===== config.mk =====
export PLATFORM = asap7
export DESIGN_NAME = sdcard_cmd_responder
export DESIGN_NICKNAME = d
export VERILOG_FILES = /design/src/rtl/sdcard_cmd_responder.sv
export SDC_FILE = /design/constraint.sdc
export NUM_CORES = 1
export LEC_CHECK = 0
export ABC_AREA = 1
export BUFFER_PORTS_ARGS = -buffer_cell BUFx2_ASAP7_75t_R
export CORE_UTILIZATION = 30
export CORNER = TC
export CTS_CLUSTER_SIZE = 30
export DETAILED_ROUTE_END_ITERATION = 10
export PLACE_DENSITY = 0.5
export SLEW_MARGIN = 20
export SYNTH_ARGS = -nofsm -noshare
export SYNTH_HDL_FRONTEND = slang
export SYNTH_SLANG_ARGS = --single-unit

===== constraint.sdc =====
# times in ps, capacitances in fF
create_clock -name clk -period 1000 [get_ports clk]
set_input_delay 50 -clock clk [delete_from_list [all_inputs] [get_ports clk]]
set_output_delay 50 -clock clk [all_outputs]
set_load 2 [all_outputs]

===== src/rtl/sdcard_cmd_responder.sv =====
// Card-side SD CMD line endpoint: oversamples sd_clk, decodes 48-bit host commands, and returns R1/R3/R6/R7 or R2 responses.
// Response start bit follows NCR sd_clk cycles after the command end bit; rsp_valid is held off until WAIT_RSP (rsp_ready), dropped after RSP_TIMEOUT rises.
module sdcard_cmd_responder #(
    parameter int NCR         = 2,
    parameter int RSP_TIMEOUT = 64
) (
    input  logic         clk,
    input  logic         reset,
    input  logic         sd_clk,
    input  logic         sd_cmd_IN,
    output logic         sd_cmd_OUT,
    output logic         sd_cmd_OE,
    output logic         cmd_valid,
    output logic [5:0]   cmd_index,
    output logic [31:0]  cmd_arg,
    output logic         cmd_err,
    input  logic         rsp_valid,
    output logic         rsp_ready,
    input  logic [1:0]   rsp_type,
    input  logic [5:0]   rsp_index,
    input  logic [127:0] rsp_data,
    output logic         rsp_timeout,
    output logic         busy
);

    localparam int NW = $clog2(NCR + 1);
    localparam int TW = $clog2(RSP_TIMEOUT);

    typedef enum logic [2:0] {IDLE, RX, WAIT_RSP, NCR_WAIT, TX} state_t;
    state_t state_q, state_d;

    logic          sclk_s1, sclk_s2, sclk_d, cmd_s1, cmd_s2;
    logic          rise, fall, armed;
    logic [47:0]   rx_sr, frame_next;
    logic [5:0]    rx_cnt;
    logic          last_bit, frame_ok;
    logic [NW-1:0] ncr_cnt;
    logic          ncr_done;
    logic [TW-1:0] to_cnt;
    logic          to_hit, hs;
    logic [135:0]  tx_sr, tx_load;
    logic [7:0]    tx_cnt, tx_len, tx_len_load;
    logic          tx_shift, tx_end;
    logic [39:0]   r1_head;
    logic          unused_rsp_bit;

    function automatic logic [6:0] crc7(input logic [39:0] d);
        logic [6:0] c;
        logic       fb;
        c = '0;
        for (int i = 39; i >= 0; i--) begin
            fb = d[i] ^ c[6];
            c  = {c[5:0], 1'b0};
            if (fb) c = c ^ 7'h09;
        end
        return c;
    endfunction

    assign rise       = sclk_s2 & ~sclk_d;
    assign fall       = ~sclk_s2 & sclk_d;
    assign frame_next = {rx_sr[46:0], cmd_s2};
    assign last_bit   = (rx_cnt == 6'd47);
    assign frame_ok   = frame_next[46] & frame_next[0] &
                        (crc7(frame_next[47:8]) == frame_next[7:1]);
    assign ncr_done   = (ncr_cnt == NW'(NCR));
    assign to_hit     = rise && (to_cnt == TW'(RSP_TIMEOUT - 1));
    assign hs         = (state_q == WAIT_RSP) && rsp_valid;
    assign tx_shift   = fall && (((state_q == NCR_WAIT) && ncr_done) ||
                                 ((state_q == TX) && (tx_cnt != tx_len)));
    assign tx_end     = fall && (state_q == TX) && (tx_cnt == tx_len);
    assign rsp_ready  = (state_q == WAIT_RSP);
    assign busy       = (state_q != IDLE);
    assign r1_head    = {2'b00, rsp_index, rsp_data[31:0]};
    assign unused_rsp_bit = rsp_data[0];

    // Response frames are left-aligned so the MSB is always the next bit on the wire.
    always_comb begin
        tx_load     = '0;
        tx_len_load = 8'd48;
        case (rsp_type)
            2'd1: tx_load = {r1_head, crc7(r1_head), 1'b1, 88'b0};
            2'd2: tx_load = {2'b00, 6'h3F, rsp_data[31:0], 7'h7F, 1'b1, 88'b0};
            2'd3: begin
                tx_load     = {2'b00, 6'h3F, rsp_data[127:1], 1'b1};
                tx_len_load = 8'd136;
            end
            default: tx_load = '0;
        endcase
    end

    always_comb begin
        state_d = state_q;
        case (state_q)
            IDLE:     if (rise && armed && !cmd_s2) state_d = RX;
            RX:       if (rise && last_bit) state_d = frame_ok ? WAIT_RSP : IDLE;
            WAIT_RSP: begin
                if (hs)          state_d = (rsp_type == 2'd0) ? IDLE : NCR_WAIT;
                else if (to_hit) state_d = IDLE;
            end
            NCR_WAIT: if (fall && ncr_done) state_d = TX;
            TX:       if (tx_end) state_d = IDLE;
            default:  state_d = IDLE;
        endcase
    end

    always_ff @(posedge clk) begin
        if (reset) state_q <= IDLE;
        else       state_q <= state_d;
    end

    always_ff @(posedge clk) begin
        if (reset) begin
            sclk_s1     <= 1'b0;
            sclk_s2     <= 1'b0;
            sclk_d      <= 1'b0;
            cmd_s1      <= 1'b1;
            cmd_s2      <= 1'b1;
            armed       <= 1'b0;
            rx_sr       <= '0;
            rx_cnt      <= '0;
            ncr_cnt     <= '0;
            to_cnt      <= '0;
            tx_sr       <= '0;
            tx_cnt      <= '0;
            tx_len      <= 8'd48;
            cmd_valid   <= 1'b0;
            cmd_err     <= 1'b0;
            rsp_timeout <= 1'b0;
            cmd_index   <= '0;
            cmd_arg     <= '0;
            sd_cmd_OE   <= 1'b0;
            sd_cmd_OUT  <= 1'b1;
        end else begin
            sclk_s1     <= sd_clk;
            sclk_s2     <= sclk_s1;
            sclk_d      <= sclk_s2;
            cmd_s1      <= sd_cmd_IN;
            cmd_s2      <= cmd_s1;
            // First rise after reset may come from a stale synchronizer value.
            armed       <= armed | rise;
            cmd_valid   <= 1'b0;
            cmd_err     <= 1'b0;
            rsp_timeout <= 1'b0;

            case (state_q)
                IDLE: if (rise && armed && !cmd_s2) begin
                    rx_sr  <= '0;
                    rx_cnt <= 6'd1;
                end
                RX: if (rise) begin
                    rx_sr  <= frame_next;
                    rx_cnt <= rx_cnt + 6'd1;
                    if (last_bit) begin
                        if (frame_ok) begin
                            cmd_valid <= 1'b1;
                            cmd_index <= frame_next[45:40];
                            cmd_arg   <= frame_next[39:8];
                            ncr_cnt   <= '0;
                            to_cnt    <= '0;
                        end else begin
                            cmd_err <= 1'b1;
                        end
                    end
                end
                WAIT_RSP: begin
                    if (rise && !ncr_done) ncr_cnt <= ncr_cnt + NW'(1);
                    if (rise) to_cnt <= to_cnt + TW'(1);
                    if (hs) begin
                        tx_sr  <= tx_load;
                        tx_len <= tx_len_load;
                        tx_cnt <= '0;
                    end else if (to_hit) begin
                        rsp_timeout <= 1'b1;
                    end
                end
                NCR_WAIT: if (rise && !ncr_done) ncr_cnt <= ncr_cnt + NW'(1);
                default: ;
            endcase

            if (tx_shift) begin
                sd_cmd_OUT <= tx_sr[135];
                sd_cmd_OE  <= 1'b1;
                tx_sr      <= {tx_sr[134:0], 1'b0};
                tx_cnt     <= tx_cnt + 8'd1;
            end else if (tx_end) begin
                sd_cmd_OE  <= 1'b0;
                sd_cmd_OUT <= 1'b1;
            end
        end
    end

endmodule

== Word level (Yosys, flattened, before mapping) ==
Index checks and enable logic that the tools add are counted.

* Bits in registers: 265
* Bits of input ports: 141
* Output and inout port bits: 45
* Word-level logic and storage cells: 408

* Add/sub/neg operators: 4
* Equal/unequal tests: 23
* Muxes and demuxes: 158
* Bitwise operators: 166
* Reduce and logical (&&, ||, !) cells: 35

{| class="wikitable"
|+ Operator list
! operator !! count
|-
| $mux W136 || 3
|-
| $pmux W134 S3 || 1
|-
| $mux W4 || 79
|-
| $mux W7 || 39
|-
| $not A2 Y2 || 78
|-
| $mux W47 || 2
|-
| $pmux W47 S2 || 1
|-
| $xor A1 B1 Y1 || 74
|-
| $mux W6 || 6
|-
| $mux W8 || 4
|-
| $pmux W6 S2 || 2
|-
| $mux W3 || 6
|-
| $pmux W3 S5 || 1
|-
| $reduce_and A5 Y1 || 3
|-
| $add A6 B1 Y6 const B || 2
|-
| $eq A6 B6 Y1 const B || 2
|-
| $logic_and A1 B1 Y1 || 12
|-
| $mux W2 || 6
|-
| $ne A2 B2 Y1 const B || 6
|-
| $reduce_bool A2 Y1 || 6
|-
| $add A8 B1 Y8 const B || 1
|-
| $eq A8 B8 Y1 || 1
|-
| $ne A8 B8 Y1 || 1
|-
| $eq A7 B7 Y1 || 1
|-
| 25 further kinds || 49
|}

== Logic depth before layout (Yosys ltp) ==
Gate-level depths: netlist of the first run.

* Word-level depth: 122
* Mapped depth: 26
* Mapped depth without buffers: 23

== Worst setup path before layout of the first run ==
Ideal clock, no wire load.

* Kind: register to register
* Start: register rx_sr[46]
* End: register cmd_arg[13]
* Setup time: 21.5 ps
* Data arrival time: 628.8 ps
* Data required time: 978.5 ps
* Setup slack: 349.7 ps
* Cell stages (with the launch flop): 21
* Buffers on the path: 2
* Clock period less this slack: 650.3 ps
* Path through: DFFHQNx1 XOR2x2 XOR2x2 XOR2x1 XOR2x2 NOR2x1 OAI21x1 NAND2x1 XOR2x2 XOR2x2 XOR2x2 XOR2x2 XOR2x2 AOI21x1 NAND2x1 NOR2x2 NAND3x1 BUFx6f BUFx4f NAND2x1 AOI21x1

* Cells in the longest elaborated chain, start to end: 38
* Elaborated cells between the ends (all ways): 101
* Classes of those cells: 1 x eq/ne; 40 x mux; 59 x bitwise; 1 x reduce/logical

{| class="wikitable"
|+ Ends and longest elaborated chain
! item !! line !! text
|-
| start, declared || 34 || <nowiki>logic [47:0] rx_sr, frame_next;</nowiki>
|-
| start signal, assigned || 151 || <nowiki>rx_sr <= frame_next;</nowiki>
|-
| $mux W4 (*) || 54 || <nowiki>if (fb) c = c ^ 7'h09;</nowiki>
|-
| $mux W4 (2 in series) || 54 ||
|-
| $not A2 Y2 (no source line) || - ||
|-
| $mux W4 || 54 ||
|-
| $xor A1 B1 Y1 || 52 || <nowiki>fb = d[i] ^ c[6];</nowiki>
|-
| $mux W4 (3 in series) || 54 ||
|-
| $not A2 Y2 (no source line) || - ||
|-
| $mux W4 || 54 ||
|-
| [17 not listed] || - ||
|-
| $mux W4 || 54 ||
|-
| $xor A1 B1 Y1 || 52 ||
|-
| $mux W4 (3 in series) || 54 ||
|-
| $not A2 Y2 (no source line) || - ||
|-
| $mux W4 || 54 ||
|-
| $eq A7 B7 Y1 (*) || 64 || <nowiki>(crc7(frame_next[47:8]) == frame_next[7:1]);</nowiki>
|-
| $and A1 B1 Y1 (*) || 63 || <nowiki>assign frame_ok = frame_next[46] & frame_next[0] &</nowiki>
|-
| $reduce_and A4 Y1 (no source line) (*) || - ||
|-
| end signal, assigned || 157 || <nowiki>cmd_arg <= frame_next[39:8];</nowiki>
|-
| end, declared || 15 || <nowiki>output logic [31:0] cmd_arg,</nowiki>
|}

Every way passes the cells marked *; elsewhere a longest branch is shown, timed or not.
A chain may end at the register's enable or synchronous reset.

== Worst setup path after layout of the first run ==
* Start: register rx_sr[46]
* End: register cmd_arg[26]

The elaborated chain is that of the path after synthesis.

==> impl_metrics.toml, run 1 <==
[outcome]
outcome = "finished clean"

[timing]
rsz0062_at_grt = "false"
clock_skew_ps = 8.37
setup_viol = 0
timing.fmax_mhz = 1360
max_slew.worst_pin.slew_ps = 257
fin_crit_ps = 736
fin_ws_ps = 264
final-hold-violation-count = 0
period_share_pct = 73.6
slew-limit-headroom_pct = 19.7
slew_violations = 0
setup-tns-final_ps = 0

[drt]
drtPass1Iterations = 4
wl_per_cell_um = 2.36
via_count = 15100
via_per_inst = 7.13
drt_wl_total_um = 5020
drtIter0Drc = 334
drc_errors = 0
antenna_left = 0

[final_layout]
multi_input_area_um2 = 121
final_nets = 2002
drive_gt1_share_pct = 32.4
diodes = 0
seqCellArea_um2 = 75.5
area_growth_pct = 10.9
fillers = 3469

[synth]
netlist_area_um2 = 216
synth_xor_area_share_pct = 11.0
synth.top_cells.by_count = "DFFHQNx1, INVx1, NAND2x1, AO32x1, NOR2x1"
synth-main-ff-cell = "DFFHQNx1"
async_reset_ff_share_pct = 0
synth.area.top_cells = "DFFHQNx1, AO32x1, XOR2x2"
netlist.area_leader.share_pct = 34.9
synth_top_area_cell = "DFFHQNx1"
synth_comb_area_leader = "compound AO/OA/AOI/OAI gates"
synthCells = 1722
synth_compound_area_share_pct = 27.3
yosysWarnings = 1
ys_types = 33
ys_seq_area_share_pct = 34.9
synth-seq-cells = 259
syn_nets = 1863
synth-simple-area-share_pct = 17.5
yosysMostFrequentCell = "DFFHQNx1"
synth_fa_ha_area_share_pct = 0
synth.avg_cell_area_um2 = 0.126

[critical_path]
crit_type = "reg2reg"
r2r-start = "rx_sr[46]"
r2r_end = "cmd_arg[26]"
required_ps = 1069
startpoint = "rx_sr[46]"
crit_arrival_ps = 805
path_max_fanout = 38
rrSetupSlack_ps = 264
r2r.worst_path.cells = 19
endpoint_kind = "flip-flop"
worstSetupStartpointType = "flip-flop"

[global_route]
gr-total-overflow = 0
grtUsagem4_pct = 1.85
track_usage_pct = 7.08
grt_pass1_wl_um = 7720
busiest_layer = "M2"
grt_use_m3_pct = 14.7
grt.m2_usage_pct = 16.4
grt_pass1_vias = 14400
grt_max_degree = 132

[cts]
clock_latency_ps = 89
cts_setup_buffers = 0
cts_root_buffer = "BUFx8"
htree_levels = 1
cts_sinks = 259
cts.reportedPaths.clkPinSlew_ps = 16
cts_tree = "done"
cts-buffers-inserted = 18
cts_buffer_depth = 3

[place]
place_hpwl_um = 3490
routabilityCongestion = 0.560
dp_slack_ps = 277
portBuffers = 185

[die]
start_util_pct = 30.2
die_h_um = 28.8
io_pins = 186
core-area_um2 = 716
die-area_um2 = 832
rows = 99
die_w_um = 28.8

[pwr]
power.density_mw_per_mm2 = 4300
irDropWorstVdd_uv = 2670
p_leak_uw = 0.234

[worst_hold_path]
min_to = "tx_sr[78]"
hold_start = "rsp_data[78]"
hold_depth = 3
hp-class = "in2reg"

[job]
max_cap_violations = 0
-- metrics by stage --
stage	hold slack [ps]	instances	util, %	area (um2)	power (uW)
after floorplan	45.7	1722	-	216	742
after global placement	51.7	2054	32.0	229	783
after detailed placement	51.5	2056	32.1	230	785
after CTS	0.415	2116	33.4	239	1040
after global routing	0.816	2121	33.5	240	1060
final	7.13	2121	33.5	240	1030
-- timing repair --
item,in CTS,in global routing
gates resized for setup,0,0
hold buffers,28,3
endpoints found under the hold margin,26,3
setup endpoints to repair,0,0
-- where the power goes --
part           switching, uW  internal [uW]  leakage (uW)
sequential              5.44            325        0.0567
combinational            184            260         0.167
clock                    117            139        0.0105
-- cells by family (layout without fill, tap and decap cells) --
group / count (synthesis) / after routing
AOI/OAI and AO/OA: 530 / 530
xor gates and xnor gates: 148 / 148
buffers and inverters: 365 / 516
DFF: 259 / 259
and+or+nand+nor: 420 / 420
-- final cells by class --
class                      instances  share of cell area, %
timing repair buffer             232                   7.49
sequential                       259                   31.5
tap                              248                   3.02
multi-input combinational       1098                   50.4
clock buffer                      30                   2.84
inverter                         252                   4.63
clock inverter                     2                  0.188
-- sequential cells by signal (all words and copies together), names as in the netlist, 3 cells and up --
signal,count
rx_cnt,6
tx_cnt,8
cmd_arg,32
tx_sr,136
cmd_index,6
to_cnt,6
state_q,3
rx_sr,47
-- per-layer routing --
layer	part of all wire [%]	up-vias	wire [um]
M1	-	6077	-
M2	42	8352	2090
M3	49	558	2460
M4	6.3	142	316
M5	3.0	0	152
M6	0	0	0
M7	0	-	0
-- worst max-delay path by stage --
| stage | cells past startpoint | end |
|---|---|---|
| 2_1_floorplan | 20 | cmd_arg[13] |
| 3_3_place_gp | 19 | cmd_arg[28] |
| 3_5_place_dp | 19 | cmd_arg[26] |
| 4_1_cts | 19 | cmd_arg[26] |
| 5_1_grt | 19 | cmd_arg[26] |
| 6_report | 19 | cmd_arg[26] |
-- cells in the final DEF (no fill, tap or decap), types with 3 or more instances in the layout --
master | synthesis | final
BUFx4f | 3 | 5
OR3x1 | 11 | 11
BUFx2 | 105 | 221
DFFHQNx1 | 259 | 259
NAND2x1 | 171 | 171
OA211x2 | 12 | 12
XNOR2x2 | 29 | 29
OA21x2 | 116 | 116
XOR2x2 | 114 | 114
OAI22x1 | 8 | 8
AO22x1 | 31 | 31
AND2x2 | 67 | 67
NAND3x1 | 13 | 13
AO21x1 | 68 | 68
BUFx16f | 0 | 18
OAI21x1 | 32 | 32
AO32x1 | 169 | 169
INVx1 | 252 | 249
XOR2x1 | 5 | 5
BUFx6f | 2 | 6
BUFx3 | 1 | 8
BUFx8 | 0 | 3
NOR2x1 | 119 | 119
AND3x1 | 31 | 31
AOI21x1 | 91 | 91
-- critical path: stages (launching register included) --
cell	delay, ps
DFFHQNx1	67
XOR2x2	50
XOR2x2	36
XOR2x1	32
XOR2x2	48
NOR2x1	21
OAI21x1	28
NAND2x1	23
XOR2x2	50
XOR2x2	36
XOR2x2	41
XOR2x2	33
XOR2x2	38
AOI21x1	11
NAND2x1	19
NOR2x2	21
NAND3x1	16
BUFx3	61
NAND2x1	27
AOI21x1	16
No activity file was read; power rests on OpenSTA's default activity.
==> inputs of run 2 (changes only) <==
--- a/config.mk
+++ b/config.mk
@@ -5,13 +5,13 @@
 export SDC_FILE = /design/constraint.sdc
 export NUM_CORES = 1
 export LEC_CHECK = 0
-export ABC_AREA = 1
+export ABC_AREA = 0
 export BUFFER_PORTS_ARGS = -buffer_cell BUFx2_ASAP7_75t_R
 export CORE_UTILIZATION = 30
 export CORNER = TC
 export CTS_CLUSTER_SIZE = 30
 export DETAILED_ROUTE_END_ITERATION = 10
-export PLACE_DENSITY = 0.5
+export PLACE_DENSITY = 0.52
 export SLEW_MARGIN = 20
 export SYNTH_ARGS = -nofsm -noshare
 export SYNTH_HDL_FRONTEND = slang
==> constraint.sdc (replaced) <==
# times in ps, capacitances in fF
create_clock -name clk -period 615 [get_ports clk]
set_input_delay 30.75 -clock clk [delete_from_list [all_inputs] [get_ports clk]]
set_output_delay 30.75 -clock clk [all_outputs]
set_load 2 [all_outputs]
==> run 2 against run 1 <==
Effect of this change: worst hold slack got worse by 1.9 ps; setup slack got worse by 220 ps; core utilization increased by 2.2 points; register-to-register slack got worse by 220 ps; non-clock buffer count increased by 176; clock skew increased by 1.1 ps; highest routed layer unchanged; final cell count decreased by 3.6%.
==> impl_metrics.toml, run 2 <==
[synth]
yosysMostFrequentCell = "DFFHQNx1"
synth_xor_area_share_pct = 13.3
async_reset_ff_share_pct = 0
synth-seq-cells = 259
syn_nets = 1630
synth_compound_area_share_pct = 23.8
yosysWarnings = 1
synth-main-ff-cell = "DFFHQNx1"
synth_fa_ha_area_share_pct = 0
ys_types = 36
ys_seq_area_share_pct = 36.5
synth_top_area_cell = "DFFHQNx1"
netlist_area_um2 = 207
synth-simple-area-share_pct = 20.1
synth.avg_cell_area_um2 = 0.139
synth.area.top_cells = "DFFHQNx1, XNOR2x2, OR3x1"
synthCells = 1489
synth_comb_area_leader = "compound AO/OA/AOI/OAI gates"
netlist.area_leader.share_pct = 36.5
synth.top_cells.by_count = "DFFHQNx1, OR3x1, BUFx2, NOR2x1"

[die]
start_util_pct = 30.5
die_h_um = 28.3
die_w_um = 28.3
rows = 96
io_pins = 186
core-area_um2 = 679
die-area_um2 = 798

[cts]
postCtsHoldBufs = 203
cts-buffers-inserted = 17
cts_root_buffer = "BUFx8"
cts.reportedPaths.clkPinSlew_ps = 19
cts_buffer_depth = 3
cts_setup_buffers = 0
cts_sinks = 259
htree_levels = 1
cts_tree = "done"
clock_latency_ps = 88
cts_resized = 0

[final_layout]
drive_gt1_share_pct = 43.5
layout_common_cells = "BUFx2, DFFHQNx1, OR3x1"
final_nets = 1934
reg_top3 = "tx_sr: 136 flops, rx_sr: 47 flops, cmd_arg: 32 flops"
area_growth_pct = 17.2
post-route-util_pct = 35.7
diodes = 0
largest_register_ffs = 136
top_register = "tx_sr"
final_common_cell = "BUFx2"

[pwr]
irDropWorstVdd_uv = 2240
p_sw_uw = 370
power.density_mw_per_mm2 = 5480
power_frac_comb_pct = 28.7
seq_power_share_pct = 40.8
netSwitchingFraction_pct = 27.9
clock_power_share_pct = 30.5
p_leak_uw = 0.229
p_int_uw = 957

[job]
max_cap_violations = 0

[timing]
fin_crit_ps = 573
setup_viol = 0
rsz0062_at_grt = "false"
final-hold-violation-count = 0
fin_ws_ps = 42.4
setup-tns-final_ps = 0
max_slew.worst_pin.slew_ps = 262
timing.fmax_mhz = 1750
slew-limit-headroom_pct = 18.1
clock_skew_ps = 9.48
slew_violations = 0
period_share_pct = 93.1

[global_route]
grt_max_degree = 143
track_usage_pct = 7.02
grt_pass1_wl_um = 7430
grt_pass1_vias = 14000
gr-total-overflow = 0

[worst_hold_path]
hold_start = "rsp_data[91]"
min_to = "tx_sr[91]"
hp-class = "in2reg"
hold_depth = 5

[critical_path]
crit_type = "reg2reg"
rrSetupSlack_ps = 42
endpoint_kind = "flip-flop"
required_ps = 690
path_max_fanout = 38
r2r.worst_path.cells = 13
crit_arrival_ps = 648
r2r_end = "cmd_arg[3]"
r2r-start = "rx_sr[41]"
worstSetupStartpointType = "flip-flop"

[place]
routabilityCongestion = 0.541
place_hpwl_um = 3150
dp_slack_ps = 77.1
portBuffers = 185

[drt]
drtIter0Drc = 343
via_count = 14600
drtPass1Iterations = 4
drc_errors = 0
antenna_left = 0
wl_per_cell_um = 2.33
via_per_inst = 7.13
drt_wl_total_um = 4770

[outcome]
outcome = "finished clean"
==> run 2: power groups by stage <==
| stage | clock (uW) | sequential (uW) | combinational [uW] |
|---|---|---|---|
| 3_3_place_gp | 0 | 559 | 357 |
| 3_5_place_dp | 0 | 559 | 357 |
| 6_report | 404 | 542 | 381 |
| 4_1_cts | 413 | 543 | 382 |
| 2_1_floorplan | 0 | 554 | 317 |
| 5_1_grt | 428 | 542 | 398 |
==> run 2: worst max-delay path: stages, from the launching register on <==
cell	delay [ps]
DFFHQNx1	79
XNOR2x1	37
XNOR2x1	28
XNOR2x2	46
XOR2x2	37
XNOR2x1	28
XNOR2x1	34
XOR2x1	27
XNOR2x2	40
NAND3x1	22
AOI221x1	30
NAND3x1	31
BUFx6f	32
AOI211x1	43
==> run 2: how the worst max path moves through the flow <==
stage | start | endpoint | cells after the start
floorplan | rx_sr[44] | cmd_arg[13] | 14
global placement | rx_sr[41] | cmd_arg[3] | 13
detailed placement | rx_sr[41] | cmd_arg[18] | 13
CTS | rx_sr[45] | cmd_arg[1] | 13
global route | rx_sr[41] | cmd_arg[7] | 13
finish | rx_sr[41] | cmd_arg[3] | 13
==> run 2: final cells by class <==
type                    instances  area [um2]
well taps                     241        7.03
flip-flops and latches        259        75.5
fillers                      3218         436
multi-input cells            1030         118
clock inverters                 5       0.525
clock buffers                  25        6.25
inverters                      77        3.38
repair buffers                408        31.2
==> run 2: logic make-up after synthesis <==
family,after synthesis
xor+xnor,169
buf+inv,200
flops,259
simple gates,464
compound gates,397
==> run 2: stage by stage <==
step	hold WS, ps	total power (uW)	area [um2]	instances
detailed placement	49.4	916	220	1808
floorplan	36.8	871	207	1489
finish	5.22	1330	242	2045
global placement	49.3	915	220	1808
global route	0.699	1370	242	2045
CTS	0.189	1340	241	2041
==> run 2: layer usage <==
| metal | routed length [um] | part of all wire (%) | up-vias | global-route usage [%] |
|---|---|---|---|---|
| M5 | 132 | 2.8 | 0 | 1.15 |
| M2 | 1990 | 42 | 8130 | 17.1 |
| M6 | 0 | 0 | 0 | 0 |
| M3 | 2320 | 49 | 605 | 14.4 |
| M4 | 324 | 6.8 | 111 | 1.38 |
| M1 | - | - | 5744 | - |
| M7 | 0 | 0 | - | 0 |
==> inputs of run 3 (changes only) <==
--- a/config.mk
+++ b/config.mk
@@ -6,12 +6,12 @@
 export NUM_CORES = 1
 export LEC_CHECK = 0
 export ABC_AREA = 0
-export BUFFER_PORTS_ARGS = -buffer_cell BUFx2_ASAP7_75t_R
-export CORE_UTILIZATION = 30
+export BUFFER_PORTS_ARGS = -buffer_cell BUFx4_ASAP7_75t_R
+export CORE_UTILIZATION = 32
 export CORNER = TC
 export CTS_CLUSTER_SIZE = 30
 export DETAILED_ROUTE_END_ITERATION = 10
-export PLACE_DENSITY = 0.52
+export PLACE_DENSITY = 0.55
 export SLEW_MARGIN = 20
 export SYNTH_ARGS = -nofsm -noshare
 export SYNTH_HDL_FRONTEND = slang
==> run 3 against run 2 <==
Effect of this change: count of clock-buffer cells in the layout shrank 1; maximum frequency grew 3.2%; worst hold slack gained 1.4 ps; combinational power grew 1%; core utilization grew 2.6 points; clock skew grew 2.1 ps; via count shrank 1.5%; sequential cell count is the same; global-route usage grew 0.36 points; die area shrank 5.8%; total power grew 1.4%; critical path depth is the same; critical path type unchanged; highest routed layer is now M6.
==> impl_metrics.toml, run 3 (synthesis gave the netlist of run 2 again) <==
[critical_path]
path_max_fanout = 38
r2r-start = "rx_sr[37]"
startpoint = "rx_sr[37]"
crit_type = "reg2reg"
r2r.worst_path.cells = 13
required_ps = 688
worstSetupStartpointType = "flip-flop"
rrSetupSlack_ps = 60
crit_arrival_ps = 628
r2r_end = "cmd_arg[9]"
endpoint_kind = "flip-flop"
setup.worst_path.end = "cmd_arg[9]"

[final_layout]
reg_top3 = "tx_sr: 136 flops, rx_sr: 47 flops, cmd_arg: 32 flops"
post-route-util_pct = 38.3
layout_common_cells = "DFFHQNx1, BUFx4, BUFx2"
final_common_cell = "DFFHQNx1"
area_growth_pct = 18.0
top_register = "tx_sr"
final_cell_area_um2 = 244
drive_gt1_share_pct = 41.6
largest_register_ffs = 136
fillers = 3036
diodes = 0
final_nets = 1878

[place]
placed_area_um2 = 225
dp_slack_ps = 77.0
routabilityCongestion = 0.552
portBuffers = 185
place_hpwl_um = 3080

[cts]
postCtsHoldBufs = 149
clock_latency_ps = 91
cts.reportedPaths.clkPinSlew_ps = 20
cts_setup_buffers = 0
cts_root_buffer = "BUFx8"
cts_sinks = 259
cts_buffer_depth = 3
htree_levels = 1
cts_resized = 0
cts-buffers-inserted = 17
cts_tree = "done"

[worst_hold_path]
hp-class = "in2reg"

[global_route]
grt.m2_usage_pct = 18.0
gr-total-overflow = 0
grt_max_degree = 140
grt_pass1_wl_um = 7320
grt_pass1_vias = 13600
grtUsagem4_pct = 1.55
busiest_layer = "M2"
track_usage_pct = 7.38
grt_use_m3_pct = 14.7

[drt]
drtPass1Iterations = 4
drtIter0Drc = 201
wl_per_cell_um = 2.39
via_per_inst = 7.27
drt_wl_total_um = 4740
drc_errors = 0
via_count = 14400
antenna_left = 0

[timing]
slew_violations = 0
rsz0062_at_grt = "false"
slew-limit-headroom_pct = 26.3
max_slew.worst_pin.slew_ps = 236
period_share_pct = 90.2
final-hold-violation-count = 0
setup_viol = 0
setup-tns-final_ps = 0
fin_crit_ps = 555
clock_skew_ps = 11.6
timing.fmax_mhz = 1800
fin_ws_ps = 60.1

[job]
max_cap_violations = 0

[pwr]
power_uw = 1350
irDropWorstVdd_uv = 2760
power.density_mw_per_mm2 = 5510
p_leak_uw = 0.238

[die]
die-area_um2 = 752
start_util_pct = 32.4
rows = 93
core-area_um2 = 637
io_pins = 186
die_w_um = 27.4
die_h_um = 27.4

[outcome]
outcome = "finished clean"
## run 3: cell types whose count changed in the layout (fill, tap and decap cells not counted), moves of 2 or more
cell,change
BUFx10,-2
BUFx2,-238
BUFx24,+3
BUFx4,+184
BUFx4f,-2
BUFx6f,-2
INVx6,-2
## run 3: report_power, final
group	internal (uW)	switching, uW	leakage [uW]
combinational	218	167	0.170
clock	230	189	0.0108
sequential	529	13.3	0.0567
## run 3: metrics by stage
stage | hold slack (ps) | std cells
3_5_place_dp | 47.4 | 1799
6_report | 6.64 | 1979
2_1_floorplan | 36.8 | 1489
3_3_place_gp | 47.4 | 1799
5_1_grt | 1.83 | 1979
4_1_cts | 0.616 | 1976
## run 3: how the worst min path moves through the flow
stage	cells after the start	end	from	slack, ps
2_1_floorplan	1	sclk_s1	sd_clk	37
3_3_place_gp	1	cmd_s2	cmd_s1	47
3_5_place_dp	1	cmd_s2	cmd_s1	47
4_1_cts	4	sclk_s1	sd_clk	0.6
5_1_grt	5	tx_sr[34]	rsp_data[34]	2
6_report	5	tx_sr[96]	rsp_data[0]	7
## run 3: cell type report
cell class                 count  area [um2]  share of cell area [%]
sequential                   259        75.5                    30.9
clock inverter                 4       0.889                   0.364
multi-input combinational   1030         118                    48.5
tap                          233        6.79                    2.78
timing repair buffer         352        32.5                    13.3
clock buffer                  24        6.56                    2.69
inverter                      77        3.38                    1.39
## run 3: metal layers
layer | vias to the layer above | wire length [um]
M7 | - | 0
M6 | 0 | 2
M5 | 4 | 159
M4 | 135 | 309
M3 | 625 | 2250
M2 | 7980 | 2020
M1 | 5634 | -
## run 3: critical path, cell delays in order (launching register included)
cell	delay, ps
DFFHQNx1	73
XNOR2x1	38
XNOR2x1	28
XNOR2x2	46
XOR2x2	37
XNOR2x1	28
XNOR2x1	34
XOR2x1	28
XNOR2x2	40
NAND3x1	22
AOI221x1	29
NAND3x1	30
BUFx6f	40
AOI211x1	36
